$ cat src/rtl/slow_clock_monitor_pkg.sv
// Shared types and default constants for the slow clock monitor.
package slow_clock_monitor_pkg;

  // Measurement FSM: waiting for a first edge, holding one edge, tracking, locked.
  typedef enum logic [1:0] {
    IDLE   = 2'd0,
    FIRST  = 2'd1,
    TRACK  = 2'd2,
    LOCKED = 2'd3
  } state_e;

  localparam int SYNC_STAGES_DEF    = 2;
  localparam int CNT_WIDTH_DEF      = 20;
  localparam int TIMEOUT_CYCLES_DEF = 1000000;

endpackage

$ cat src/rtl/bit_synchronizer.sv
// Multi-flop synchronizer for a single asynchronous bit; resets to 0.
module bit_synchronizer #(
  parameter int STAGES = 2  // legal range 2..4
) (
  input  logic clk,
  input  logic rst_n,
  input  logic d,
  output logic q
);

  logic [STAGES-1:0] sync_q;
  logic [STAGES-1:0] sync_d;

  // Shift the asynchronous input one stage further down the chain each cycle.
  always_comb begin
    sync_d = {sync_q[STAGES-2:0], d};
  end

  // Synchronizer flops; only the last stage is safe to use downstream.
  always_ff @(posedge clk or negedge rst_n) begin
    // NOTE: non-blocking assignment makes every stage sample the previous
    // stage's old value, so the chain really is STAGES flops deep.
    if (!rst_n) sync_q <= '0;
    else        sync_q <= sync_d;
  end

  assign q = sync_q[STAGES-1];

endmodule

$ cat src/rtl/slow_clock_monitor.sv
// Brings a slow/divided clock into the fast domain as rise/fall enable ticks,
// measures its rise-to-rise period and reports lock and timeout status.
module slow_clock_monitor
  import slow_clock_monitor_pkg::*;
#(
  parameter int SYNC_STAGES    = SYNC_STAGES_DEF,
  parameter int CNT_WIDTH      = CNT_WIDTH_DEF,
  parameter int TIMEOUT_CYCLES = TIMEOUT_CYCLES_DEF  // must fit in CNT_WIDTH bits
) (
  input  logic                 clock,
  input  logic                 reset,       // asynchronous, active low
  input  logic                 slow_clock,
  output logic                 rise_tick,
  output logic                 fall_tick,
  output logic [CNT_WIDTH-1:0] period,
  output logic                 period_valid,
  output logic                 locked,
  output logic                 timeout
);

  localparam logic [CNT_WIDTH-1:0] CNT_MAX     = '1;
  localparam logic [CNT_WIDTH-1:0] CNT_ONE     = CNT_WIDTH'(1);
  localparam logic [CNT_WIDTH-1:0] TIMEOUT_VAL = CNT_WIDTH'(TIMEOUT_CYCLES);

  logic                 s;
  logic                 edge_r;
  logic                 edge_f;
  logic                 timeout_hit;
  logic                 prev_q, prev_d;
  logic                 rise_tick_q, rise_tick_d;
  logic                 fall_tick_q, fall_tick_d;
  logic [CNT_WIDTH-1:0] cnt_q, cnt_d;
  logic [CNT_WIDTH-1:0] period_q, period_d;
  logic                 period_valid_q, period_valid_d;
  logic                 timeout_q, timeout_d;
  state_e               state_q, state_d;

  bit_synchronizer #(
    .STAGES (SYNC_STAGES)
  ) u_sync (
    .clk   (clock),
    .rst_n (reset),
    .d     (slow_clock),
    .q     (s)
  );

  // Edge detect on the synchronized level; ticks are registered from the edges.
  always_comb begin
    prev_d      = s;
    edge_r      = s & ~prev_q;
    edge_f      = ~s & prev_q;
    rise_tick_d = edge_r;
    fall_tick_d = edge_f;
  end

  // Period counter: restarts at 1 on each rise, counts while measuring, saturates.
  always_comb begin
    // NOTE: every combinational output gets a default before any branch, so
    // no path leaves a signal unassigned and no latch is inferred.
    cnt_d = cnt_q;
    if (edge_r) begin
      cnt_d = CNT_ONE;
    end else if (state_q != IDLE && cnt_q != CNT_MAX) begin
      cnt_d = cnt_q + 1'b1;
    end
  end

  // A rise in the threshold cycle is a normal measurement, never a timeout.
  assign timeout_hit = ~edge_r & (state_q != IDLE) & (cnt_q == TIMEOUT_VAL);

  // Measurement FSM: next state, captured period and status flags.
  always_comb begin
    state_d        = state_q;
    period_d       = period_q;
    period_valid_d = period_valid_q;
    timeout_d      = timeout_q;
    if (timeout_hit) begin
      // Period keeps its last value so software can still read it.
      state_d        = IDLE;
      timeout_d      = 1'b1;
      period_valid_d = 1'b0;
    end else if (edge_r) begin
      timeout_d = 1'b0;
      case (state_q)
        IDLE: begin
          state_d = FIRST;
        end
        FIRST: begin
          period_d       = cnt_q;
          period_valid_d = 1'b1;
          state_d        = TRACK;
        end
        TRACK: begin
          if (cnt_q == period_q) state_d  = LOCKED;
          else                   period_d = cnt_q;
        end
        LOCKED: begin
          if (cnt_q != period_q) begin
            period_d = cnt_q;
            state_d  = TRACK;
          end
        end
        default: state_d = IDLE;
      endcase
    end
  end

  // State registers; reset drops ticks in flight and clears all status.
  always_ff @(posedge clock or negedge reset) begin
    if (!reset) begin
      prev_q         <= 1'b0;
      rise_tick_q    <= 1'b0;
      fall_tick_q    <= 1'b0;
      cnt_q          <= '0;
      period_q       <= '0;
      period_valid_q <= 1'b0;
      timeout_q      <= 1'b0;
      state_q        <= IDLE;
    end else begin
      prev_q         <= prev_d;
      rise_tick_q    <= rise_tick_d;
      fall_tick_q    <= fall_tick_d;
      cnt_q          <= cnt_d;
      period_q       <= period_d;
      period_valid_q <= period_valid_d;
      timeout_q      <= timeout_d;
      state_q        <= state_d;
    end
  end

  assign rise_tick    = rise_tick_q;
  assign fall_tick    = fall_tick_q;
  assign period       = period_q;
  assign period_valid = period_valid_q;
  assign locked       = (state_q == LOCKED);
  assign timeout      = timeout_q;

endmodule

$ cat config.mk
export PLATFORM = ihp-sg13g2
export DESIGN_NAME = slow_clock_monitor
export DESIGN_NICKNAME = d
export VERILOG_FILES = /design/src/rtl/slow_clock_monitor_pkg.sv /design/src/rtl/bit_synchronizer.sv /design/src/rtl/slow_clock_monitor.sv
export SDC_FILE = /design/constraint.sdc
export NUM_CORES = 1
export LEC_CHECK = 0
export BUFFER_PORTS_ARGS = -buffer_cell sg13g2_buf_4
export CAP_MARGIN = 20
export CORE_MARGIN = 20
export CORE_UTILIZATION = 55
export CTS_BUF_LIST = sg13g2_buf_8
export DETAILED_ROUTE_END_ITERATION = 8
export PLACE_DENSITY = 0.75
export SETUP_SLACK_MARGIN = 0.3
export SLEW_MARGIN = 10
export SYNTH_ARGS = -nofsm -noshare
export SYNTH_HDL_FRONTEND = slang
export SYNTH_SLANG_ARGS = --single-unit
export TNS_END_PERCENT = 50
$ cat constraint.sdc
create_clock -name clock -period 2.98 [get_ports clock]
set_input_delay 0.596 -clock clock [delete_from_list [all_inputs] [get_ports clock]]
set_output_delay 0.596 -clock clock [all_outputs]
set_load 0.03 [all_outputs]
==> impl_metrics.yaml, run 1 <==
status:
  outcome: "completed"
clock_network:
  cts_num_sinks: 49
  cts_buffers: 9
  cts_root_buf: "buf_8"
  clk_latency_ns: 0.17
  tritoncts: "done"
  clockBufferDepth: 2
  cts.repair.resized: 0
  cts_setup_buffers: 0
  h-tree-depth: 3
  path_clk_slew_ns: 0.03
  cts_hold_buf: 0
yosys:
  yosysUniqueCellTypes: 28
  synth_area_um2: 4330
  ys_ff_latch: 49
  synth.avg_cell_area_um2: 20.0
  ys.flop_type: "dfrbpq_1"
  synth_nets: 219
  synth-seq-area-share_pct: 55.5
  syn_inst: 216
  synth_warnings: 1
floorplanning:
  fp.dieH_um: 129
  coreArea_um2: 7340
  top_level_ports: 28
  n_tap_cell: 0
  die-width_um: 129
  rows: 22
  start_util_pct: 58.9
  dieArea_um2: 16600
drt:
  vias: 1720
  routed.top_layer: "Metal5"
  metal2Wirelength_um: 3560
  drtIter0Drc: 90
  first_pass_iters: 4
  ant_nets: 0
  post_drt_wl_per_cell_um: 27.1
  drc: 0
  wl_um: 7200
  route.metal4.wl_um: 202
  avgViaCountPerCell: 6.47
  metal3_length_um: 3440
global_route:
  grt_pass1_wl_um: 11400
  globalRoute.totalOverflow: 0
  grt_max_degree: 9
  grt_pass1_vias: 1785
  grtUsageTotal_pct: 6.38
  antenna_found_initial: 0
sta:
  fin_skew_ns: 0.00308
  max-slew-margin-rel_pct: 84.2
  min_period_over_period_pct: 54.8
  fin_crit_ns: 1.63
  drv_slew: 0
  setup_violations: 0
  tns_ns: 0
  whs_ns: 0.208
  tightest_slew_ns: 0.397
  finalHoldViolCount: 0
  fmax_mhz: 612
  drv_fanout: 0
  rsz0062_at_grt: "false"
worst_setup_path:
  cp.arrival_ns: 1.69
  path_max_fanout: 8
  critical_path_required_ns: 3.03
  crit_type: "flop to flop"
  cp-start-kind: "flop"
  end_kind: "flop"
cells_and_area:
  layout_common_cells: "49 x dfrbpq_1, 27 x buf_4, 24 x nor2_1, 24 x xnor2_1, 19 x mux2_1"
  nets: 264
  fin_area_um2: 4970
  layout_commonest_cell: "dfrbpq_1"
  drive_gt1_share_pct: 14.7
  num-fill-cells: 348
  syn_to_final_growth_pct: 14.9
  n_antenna_cell: 0
  layoutNonFillerInstCount: 266
  utilization_pct: 67.7
placed_design:
  place_inst: 250
  placed_area_um2: 4720
  port_buffers: 27
  gp_congestion: 0.483
  dpl.hpwl_um: 5580
pwr:
  leakage_nw: 179
  ir_drop_mv: 1.65
  power_density_nw_per_um2: 336
hold_path:
  min_path_type: "flop to flop"
run:
  cap_violations: 0
-- cells by family (layout without fill, tap and decap cells) --
group                  Yosys count  count (layout)  synth area share, %
AO/OA/AOI/OAI                   19              19                 4.32
XOR/XNOR                        33              33                 11.1
buffers and inverters           17              67                 3.48
flip-flops                      49              49                 55.5
multiplexers                    20              20                 8.43
AND/OR/NAND/NOR                 78              78                 17.2
-- power by group --
part           switching (W)  internal (W)  total (W)
Clock               0.000163      0.000229   0.000392
Combinational       0.000127      0.000134   0.000261
Sequential         0.0000458      0.000972    0.00102
-- flip-flops by register name, indices dropped and copies added, names as in the netlist --
| signal | count |
|---|---|
| period_valid | 1 |
| u_sync.sync_q | 2 |
| state_q | 2 |
| timeout | 1 |
| rise_tick | 1 |
| period | 20 |
| cnt_q | 20 |
| fall_tick | 1 |
| prev_q | 1 |
-- final timing paths --
kind                                             from                    endpoint  slack, ns  cells past startpoint
hold reg to reg            u_sync.sync_q[0]$_DFF_PN0_  u_sync.sync_q[1]$_DFF_PN0_       0.21                      0
hold / removal             u_sync.sync_q[0]$_DFF_PN0_  u_sync.sync_q[1]$_DFF_PN0_       0.21                      0
setup / recovery                cnt_q[12]$_DFFE_PN0P_      period[13]$_DFFE_PN0P_       1.35                      6
setup reg to reg                cnt_q[12]$_DFFE_PN0P_      period[13]$_DFFE_PN0P_       1.35                      6
max in group asynchronous                       reset       period[3]$_DFFE_PN0P_       1.81                      3
min in group asynchronous                       reset      state_q[1]$_DFFE_PN0P_       0.61                      1
-- final cells by class --
type                    instances  area (um^2)  share of cell area, %
clock buffers                   9          212                   4.27
clock inverters                 7         38.1                  0.766
flip-flops and latches         49         2400                   48.3
inverters                      11         59.9                   1.20
multi-input cells             150         1780                   35.7
repair buffers                 40          486                   9.78
-- worst max-delay path: stages, from the launching register on --
cell      delay, ns
dfrbpq_1       0.28
xnor2_1        0.13
nand4_1        0.14
nor4_1         0.25
a21oi_1        0.32
buf_1          0.22
mux2_1         0.17
-- cell usage after synthesis (all sizes together) (6+ instances only) --
cell | instances | area (um^2)
nand4 | 9 | 98.0
nor3 | 9 | 81.6
xnor2 | 24 | 348
a21oi | 8 | 72.6
dfrbpq | 49 | 2400
nor2 | 24 | 174
inv | 11 | 59.9
xor2 | 9 | 131
nand2 | 8 | 58.1
nor4 | 9 | 120
mux2 | 20 | 365
buf | 6 | 90.7
o21ai | 8 | 72.6
-- stage by stage --
step,setup WS (ns),total power [W]
floorplan,1.79,0.00119
CTS,1.34,0.00168
finish,1.35,0.00167
detailed placement,1.35,0.00129
global placement,1.37,0.00129
global route,1.21,0.00173
-- metal layers --
layer / up-vias / global-route usage (%)
Metal4: 2 / 0
Metal5: - / 0
Metal2: 792 / 15.5
Metal3: 39 / 10.6
Metal1: 887 / -
No activity file was read; power rests on OpenSTA's default activity.
==> run 2: changes to the inputs <==
--- a/config.mk
+++ b/config.mk
@@ -5,13 +5,14 @@
 export SDC_FILE = /design/constraint.sdc
 export NUM_CORES = 1
 export LEC_CHECK = 0
+export ABC_AREA = 1
 export BUFFER_PORTS_ARGS = -buffer_cell sg13g2_buf_4
 export CAP_MARGIN = 20
 export CORE_MARGIN = 20
 export CORE_UTILIZATION = 55
 export CTS_BUF_LIST = sg13g2_buf_8
 export DETAILED_ROUTE_END_ITERATION = 8
-export PLACE_DENSITY = 0.75
+export PLACE_DENSITY = 0.74
 export SETUP_SLACK_MARGIN = 0.3
 export SLEW_MARGIN = 10
 export SYNTH_ARGS = -nofsm -noshare
==> constraint.sdc (replaced) <==
create_clock -name clock -period 1.6 [get_ports clock]
set_input_delay 0.32 -clock clock [delete_from_list [all_inputs] [get_ports clock]]
set_output_delay 0.32 -clock clock [all_outputs]
set_load 0.03 [all_outputs]
==> run 2 against run 1 <==
Compared with the run above: the flow now finishes with violations (setup timing); sequential power is 85% higher; sequential share of layout area is 8.7 points lower; synthesized cell count is 38% higher; via count is 44% higher; clock skew is 0.00098 ns higher; combinational power grew to 3.2 times the previous value; worst hold slack worse by 0.013 ns; fmax is 6.5% lower; utilization is 9.9 points higher; non-clock buffer count is 63 higher; critical path depth is 5 higher; critical path type unchanged; critical endpoint is now cnt_q[0]$_DFFE_PN0P_; highest routed layer unchanged.
==> impl_metrics.yaml, run 2 <==
clock_network:
  cts_num_sinks: 49
  h-tree-depth: 3
  path_clk_slew_ns: 0.03
  cts_root_buf: "buf_8"
  tritoncts: "done"
  clockBufferDepth: 2
  clk_latency_ns: 0.18
  cts_buffers: 9
pwr:
  pwr-share-comb_pct: 24.3
  p_switching_w: 0.000797
  power_density_nw_per_um2: 572
  clkPwrFrac_pct: 21.5
  leakage_nw: 158
  p_int_w: 0.00268
  p_sw_share_pct: 22.9
  totalPowerFinal_w: 0.00348
  ir_drop_mv: 5.97
  power_frac_seq_pct: 54.2
drt:
  avgViaCountPerCell: 6.08
  drc: 0
  metal2Wirelength_um: 5230
  metal3_length_um: 4240
  route.metal4.wl_um: 596
  first_pass_iters: 4
  vias: 2482
  wl_um: 10100
  drtIter0Drc: 214
  ant_nets: 0
  post_drt_wl_per_cell_um: 24.8
yosys:
  ys.flop_type: "dfrbpq_1"
  yosys.cell_count.top_type: "nand2_1"
  ys_ff_latch: 49
  synth-seq-area-share_pct: 52.9
  synth_top_area_share_pct: 52.9
  syn_inst: 298
  synth_warnings: 1
  yosys-top-cells-area: "dfrbpq_1 53%, nand2_1 10%, nand3_1 5.4%"
  yosysUniqueCellTypes: 23
  synth_nets: 301
  synth.avg_cell_area_um2: 15.2
  synth_common_cells: "63 x nand2_1, 49 x dfrbpq_1, 37 x inv_1"
  synth_area_um2: 4540
  synth_top_cell_by_area: "dfrbpq_1"
floorplanning:
  top_level_ports: 28
  start_util_pct: 57.9
  dieArea_um2: 17100
  die-width_um: 131
  rows: 23
  n_tap_cell: 0
  coreArea_um2: 7850
  fp.dieH_um: 131
status:
  outcome: "finished with violations"
  violations: "setup timing"
worst_setup_path:
  cp.arrival_ns: 1.80
  max_stage_delay_ns: 0.20
  worstPathCellList: "nand3_1 -> nor3_2 -> nand4_1 -> nor3_2 -> nand4_1 -> nor3_2 -> nand4_1 -> buf_2 -> buf_2 -> nand3_1 -> nand3_1"
  path_max_fanout: 6
  end_kind: "flop"
  critPathTopFamily: "simple AND/OR/NAND/NOR gates"
  crit_buf_inv: 2
  critical_path_required_ns: 1.65
  crit_type: "flop to flop"
  slowest_stage: "nand4_1"
  cp-start-kind: "flop"
global_route:
  grt_pass1_vias: 2364
  globalRoute.totalOverflow: 0
  grt_max_degree: 9
  grtUsageTotal_pct: 7.55
  antenna_found_initial: 0
  grt_pass1_wl_um: 14600
sta:
  rsz0062_at_grt: "true"
  max-slew-margin-rel_pct: 90.9
  drv_fanout: 0
  tightest_slew_ns: 0.227
  tns_ns: -2.23
  setup_violations: 19
  finalHoldViolCount: 0
  min_period_over_period_pct: 109
  setup_ws_ns: -0.146
  fmax_mhz: 573
  drv_slew: 0
  fin_skew_ns: 0.00406
  fin_crit_ns: 1.75
hold_path:
  min_path_type: "flop to flop"
run:
  cap_violations: 0
cells_and_area:
  drive_gt1_share_pct: 23.3
  layout_common_cells: "52 x buf_1, 46 x nand2_1, 46 x dfrbpq_1"
  nets: 406
  utilization_pct: 77.6
  layoutNonFillerInstCount: 408
  layout_commonest_cell: "buf_1"
  syn_to_final_growth_pct: 34.0
  n_antenna_cell: 0
placed_design:
  place_inst: 363
  port_buffers: 27
  dpl.hpwl_um: 6830
  gp_congestion: 0.516
==> run 2: timing repair <==
action,in CTS,in global routing
hold buffers,0,0
pin swaps,8,7
endpoints found under the setup margin,41,44
gates resized for setup,20,40
cloned,0,0
setup buffers,25,4
==> run 2: per-layer routing <==
metal | vias up | share of wire [%] | global-route usage, %
Metal5 | - | 0.50 | 0
Metal4 | 5 | 5.9 | 0.110
Metal3 | 105 | 42 | 11.7
Metal2 | 1127 | 52 | 19.4
Metal1 | 1245 | - | -
==> run 2: per-stage QoR <==
step	cell area (um^2)	setup slack (ns)	hold WS [ns]
2_1_floorplan	4550	-0.0474	0.184
3_3_place_gp	5240	0.0688	0.186
3_5_place_dp	5240	-0.0321	0.188
4_1_cts	5770	0.0130	0.197
5_1_grt	6090	-0.256	0.202
6_report	6090	-0.146	0.195
==> run 2: worst paths after layout <==
check                                      startpoint                         end  slack, ns  depth (start not counted)
max in group asynchronous                       reset        cnt_q[1]$_DFFE_PN0P_       0.77                          3
min in group asynchronous                       reset         timeout$_DFFE_PN0P_       0.54                          2
min                        u_sync.sync_q[0]$_DFF_PN0_  u_sync.sync_q[1]$_DFF_PN0_       0.19                          0
min reg2reg                u_sync.sync_q[0]$_DFF_PN0_  u_sync.sync_q[1]$_DFF_PN0_       0.19                          0
max                              cnt_q[0]$_DFFE_PN0P_        cnt_q[0]$_DFFE_PN0P_      -0.15                         11
max reg2reg                      cnt_q[0]$_DFFE_PN0P_        cnt_q[0]$_DFFE_PN0P_      -0.15                         11
==> run 2: logic make-up after synthesis <==
logic type / after synthesis / share of synthesized area, %
XOR/XNOR: 11 / 3.52
AND/OR/NAND/NOR: 152 / 27.9
AO/OA/AOI/OAI: 38 / 8.51
flip-flops: 49 / 52.9
buffers and inverters: 46 / 6.39
multiplexers: 2 / 0.799
==> run 2: layout make-up <==
type / instances / area, um^2
fill: 331 / 1760
sequential: 49 / 2410
inverter: 37 / 201
clock buffer: 9 / 212
timing repair buffer: 103 / 1260
clock inverter: 7 / 38.1
multi-input combinational: 203 / 1970
==> run 2: power groups by stage <==
stage          Combinational [W]  Clock (W)  Sequential (W)
2_1_floorplan           0.000257          0         0.00196
3_3_place_gp            0.000572          0         0.00189
3_5_place_dp            0.000586          0         0.00190
4_1_cts                 0.000692   0.000750         0.00188
5_1_grt                 0.000906   0.000794         0.00189
6_report                0.000847   0.000747         0.00189
==> run 3: changes to the inputs <==
--- a/config.mk
+++ b/config.mk
@@ -13,6 +13,7 @@
 export CTS_BUF_LIST = sg13g2_buf_8
 export DETAILED_ROUTE_END_ITERATION = 8
 export PLACE_DENSITY = 0.74
+export RECOVER_POWER = 100
 export SETUP_SLACK_MARGIN = 0.3
 export SLEW_MARGIN = 10
 export SYNTH_ARGS = -nofsm -noshare
==> run 3 against run 2 <==
Compared with the run above: the flow still finishes with violations (setup timing); sequential cell count did not move; clock skew is 0.00056 ns lower; first-iteration DRC count is the same; sequential power about the same; register-to-register slack about the same; routed wire length decreased by 0.12%; critical path type unchanged; critical endpoint unchanged; largest cell class unchanged; largest power group unchanged.
==> impl_metrics.yaml, run 3 (same netlist as run 2, synthesis figures left out) <==
floorplanning:
  n_tap_cell: 0
  rows: 23
  start_util_pct: 57.9
  fp.dieH_um: 131
  die-width_um: 131
  top_level_ports: 28
  coreArea_um2: 7850
  dieArea_um2: 17100
sta:
  fin_crit_ns: 1.74
  fmax_mhz: 573
  rsz0062_at_grt: "true"
  max-slew-margin-rel_pct: 90.8
  fin_skew_ns: 0.00349
  drv_slew: 0
  setup_ws_ns: -0.144
  finalHoldViolCount: 0
  tightest_slew_ns: 0.231
  drv_fanout: 0
  min_period_over_period_pct: 109
  setup_violations: 19
cells_and_area:
  layoutNonFillerInstCount: 408
  layout_common_cells: "52 x buf_1, 46 x nand2_1, 46 x dfrbpq_1"
  drive_gt1_share_pct: 22.8
  utilization_pct: 77.6
  n_antenna_cell: 0
  fin_area_um2: 6090
  num-fill-cells: 331
  nets: 406
  layout_commonest_cell: "buf_1"
  syn_to_final_growth_pct: 34.0
drt:
  post_drt_wl_per_cell_um: 24.8
  drc: 0
  wl_um: 10100
  ant_nets: 0
  avgViaCountPerCell: 6.11
  first_pass_iters: 4
  vias: 2492
  drtIter0Drc: 214
worst_setup_path:
  cp-start-kind: "flop"
  reg2reg_depth: 11
  critical_path_required_ns: 1.65
  crit_type: "flop to flop"
  end_kind: "flop"
  path_max_fanout: 6
  cp.arrival_ns: 1.79
clock_network:
  path_clk_slew_ns: 0.03
  tritoncts: "done"
  h-tree-depth: 3
  clk_latency_ns: 0.17
  cts_buffers: 9
  cts_root_buf: "buf_8"
  cts_num_sinks: 49
  cts_hold_buf: 0
  clockBufferDepth: 2
placed_design:
  dpl.hpwl_um: 6830
  placed_area_um2: 5240
  port_buffers: 27
  place_inst: 363
  gp_congestion: 0.516
global_route:
  globalRoute.totalOverflow: 0
  grt_max_degree: 9
  antenna_found_initial: 0
  grt_pass1_wl_um: 14600
  grtUsageTotal_pct: 7.55
  grt_pass1_vias: 2364
hold_path:
  hold_path_depth: 0
  min_path_type: "flop to flop"
pwr:
  ir_drop_mv: 5.95
  leakage_nw: 158
  power_density_nw_per_um2: 571
status:
  violations: "setup timing"
  outcome: "finished with violations"
run:
  cap_violations: 0
run 3: area by class of cell:
cell class	instances	area [um^2]	share of cell area (%)
flip-flops and latches	49	2410	39.5
multi-input cells	203	1970	32.3
repair buffers	103	1260	20.8
clock buffers	9	212	3.49
inverters	37	201	3.31
clock inverters	7	38.1	0.626
run 3: worst paths after layout:
kind,startpoint,slack [ns],end
worst max-delay path,cnt_q[0]$_DFFE_PN0P_,-0.14,cnt_q[0]$_DFFE_PN0P_
worst min-delay path,u_sync.sync_q[0]$_DFF_PN0_,0.19,u_sync.sync_q[1]$_DFF_PN0_
worst max register to register,cnt_q[0]$_DFFE_PN0P_,-0.14,cnt_q[0]$_DFFE_PN0P_
worst min register to register,u_sync.sync_q[0]$_DFF_PN0_,0.19,u_sync.sync_q[1]$_DFF_PN0_
max in group asynchronous,reset,0.65,cnt_q[1]$_DFFE_PN0P_
min in group asynchronous,reset,0.65,rise_tick$_DFF_PN0_
run 3: report_power, final:
group / switching [W] / internal (W)
clock: 0.000315 / 0.000427
combinational: 0.000414 / 0.000431
sequential: 0.0000607 / 0.00182
run 3: layer usage:
metal	up-vias	wire (um)	track usage, %
Metal5	-	26	0
Metal2	1134	5090	19.4
Metal3	108	4250	11.7
Metal1	1247	-	-
Metal4	3	748	0.110
run 3: stage by stage:
| stage | setup TNS [ns] | worst slack [ns] | total power (W) | hold WS, ns |
|---|---|---|---|---|
| after detailed placement | -0.0384 | -0.0321 | 0.00249 | 0.188 |
| after global routing | -4.28 | -0.256 | 0.00359 | 0.202 |
| final | -2.18 | -0.144 | 0.00347 | 0.195 |
| after CTS | 0 | 0.0130 | 0.00333 | 0.197 |
| after global placement | 0 | 0.0688 | 0.00247 | 0.186 |
| after floorplan | -0.735 | -0.0474 | 0.00222 | 0.184 |
run 3: worst max-delay path, stage by stage (launching register included):
cell	delay (ns)
dfrbpq_2	0.19
nand3_1	0.12
nor3_2	0.11
nand4_1	0.18
nor3_2	0.11
nand4_1	0.17
nor3_2	0.14
nand4_1	0.20
buf_2	0.16
buf_2	0.10
nand3_1	0.05
nand3_1	0.09
run 3: timing repair:
action / 4_1_cts / 5_1_grt
endpoints found under the setup margin: 41 / 44
pin swaps: 8 / 7
setup buffers: 25 / 4
resized for setup: 20 / 40
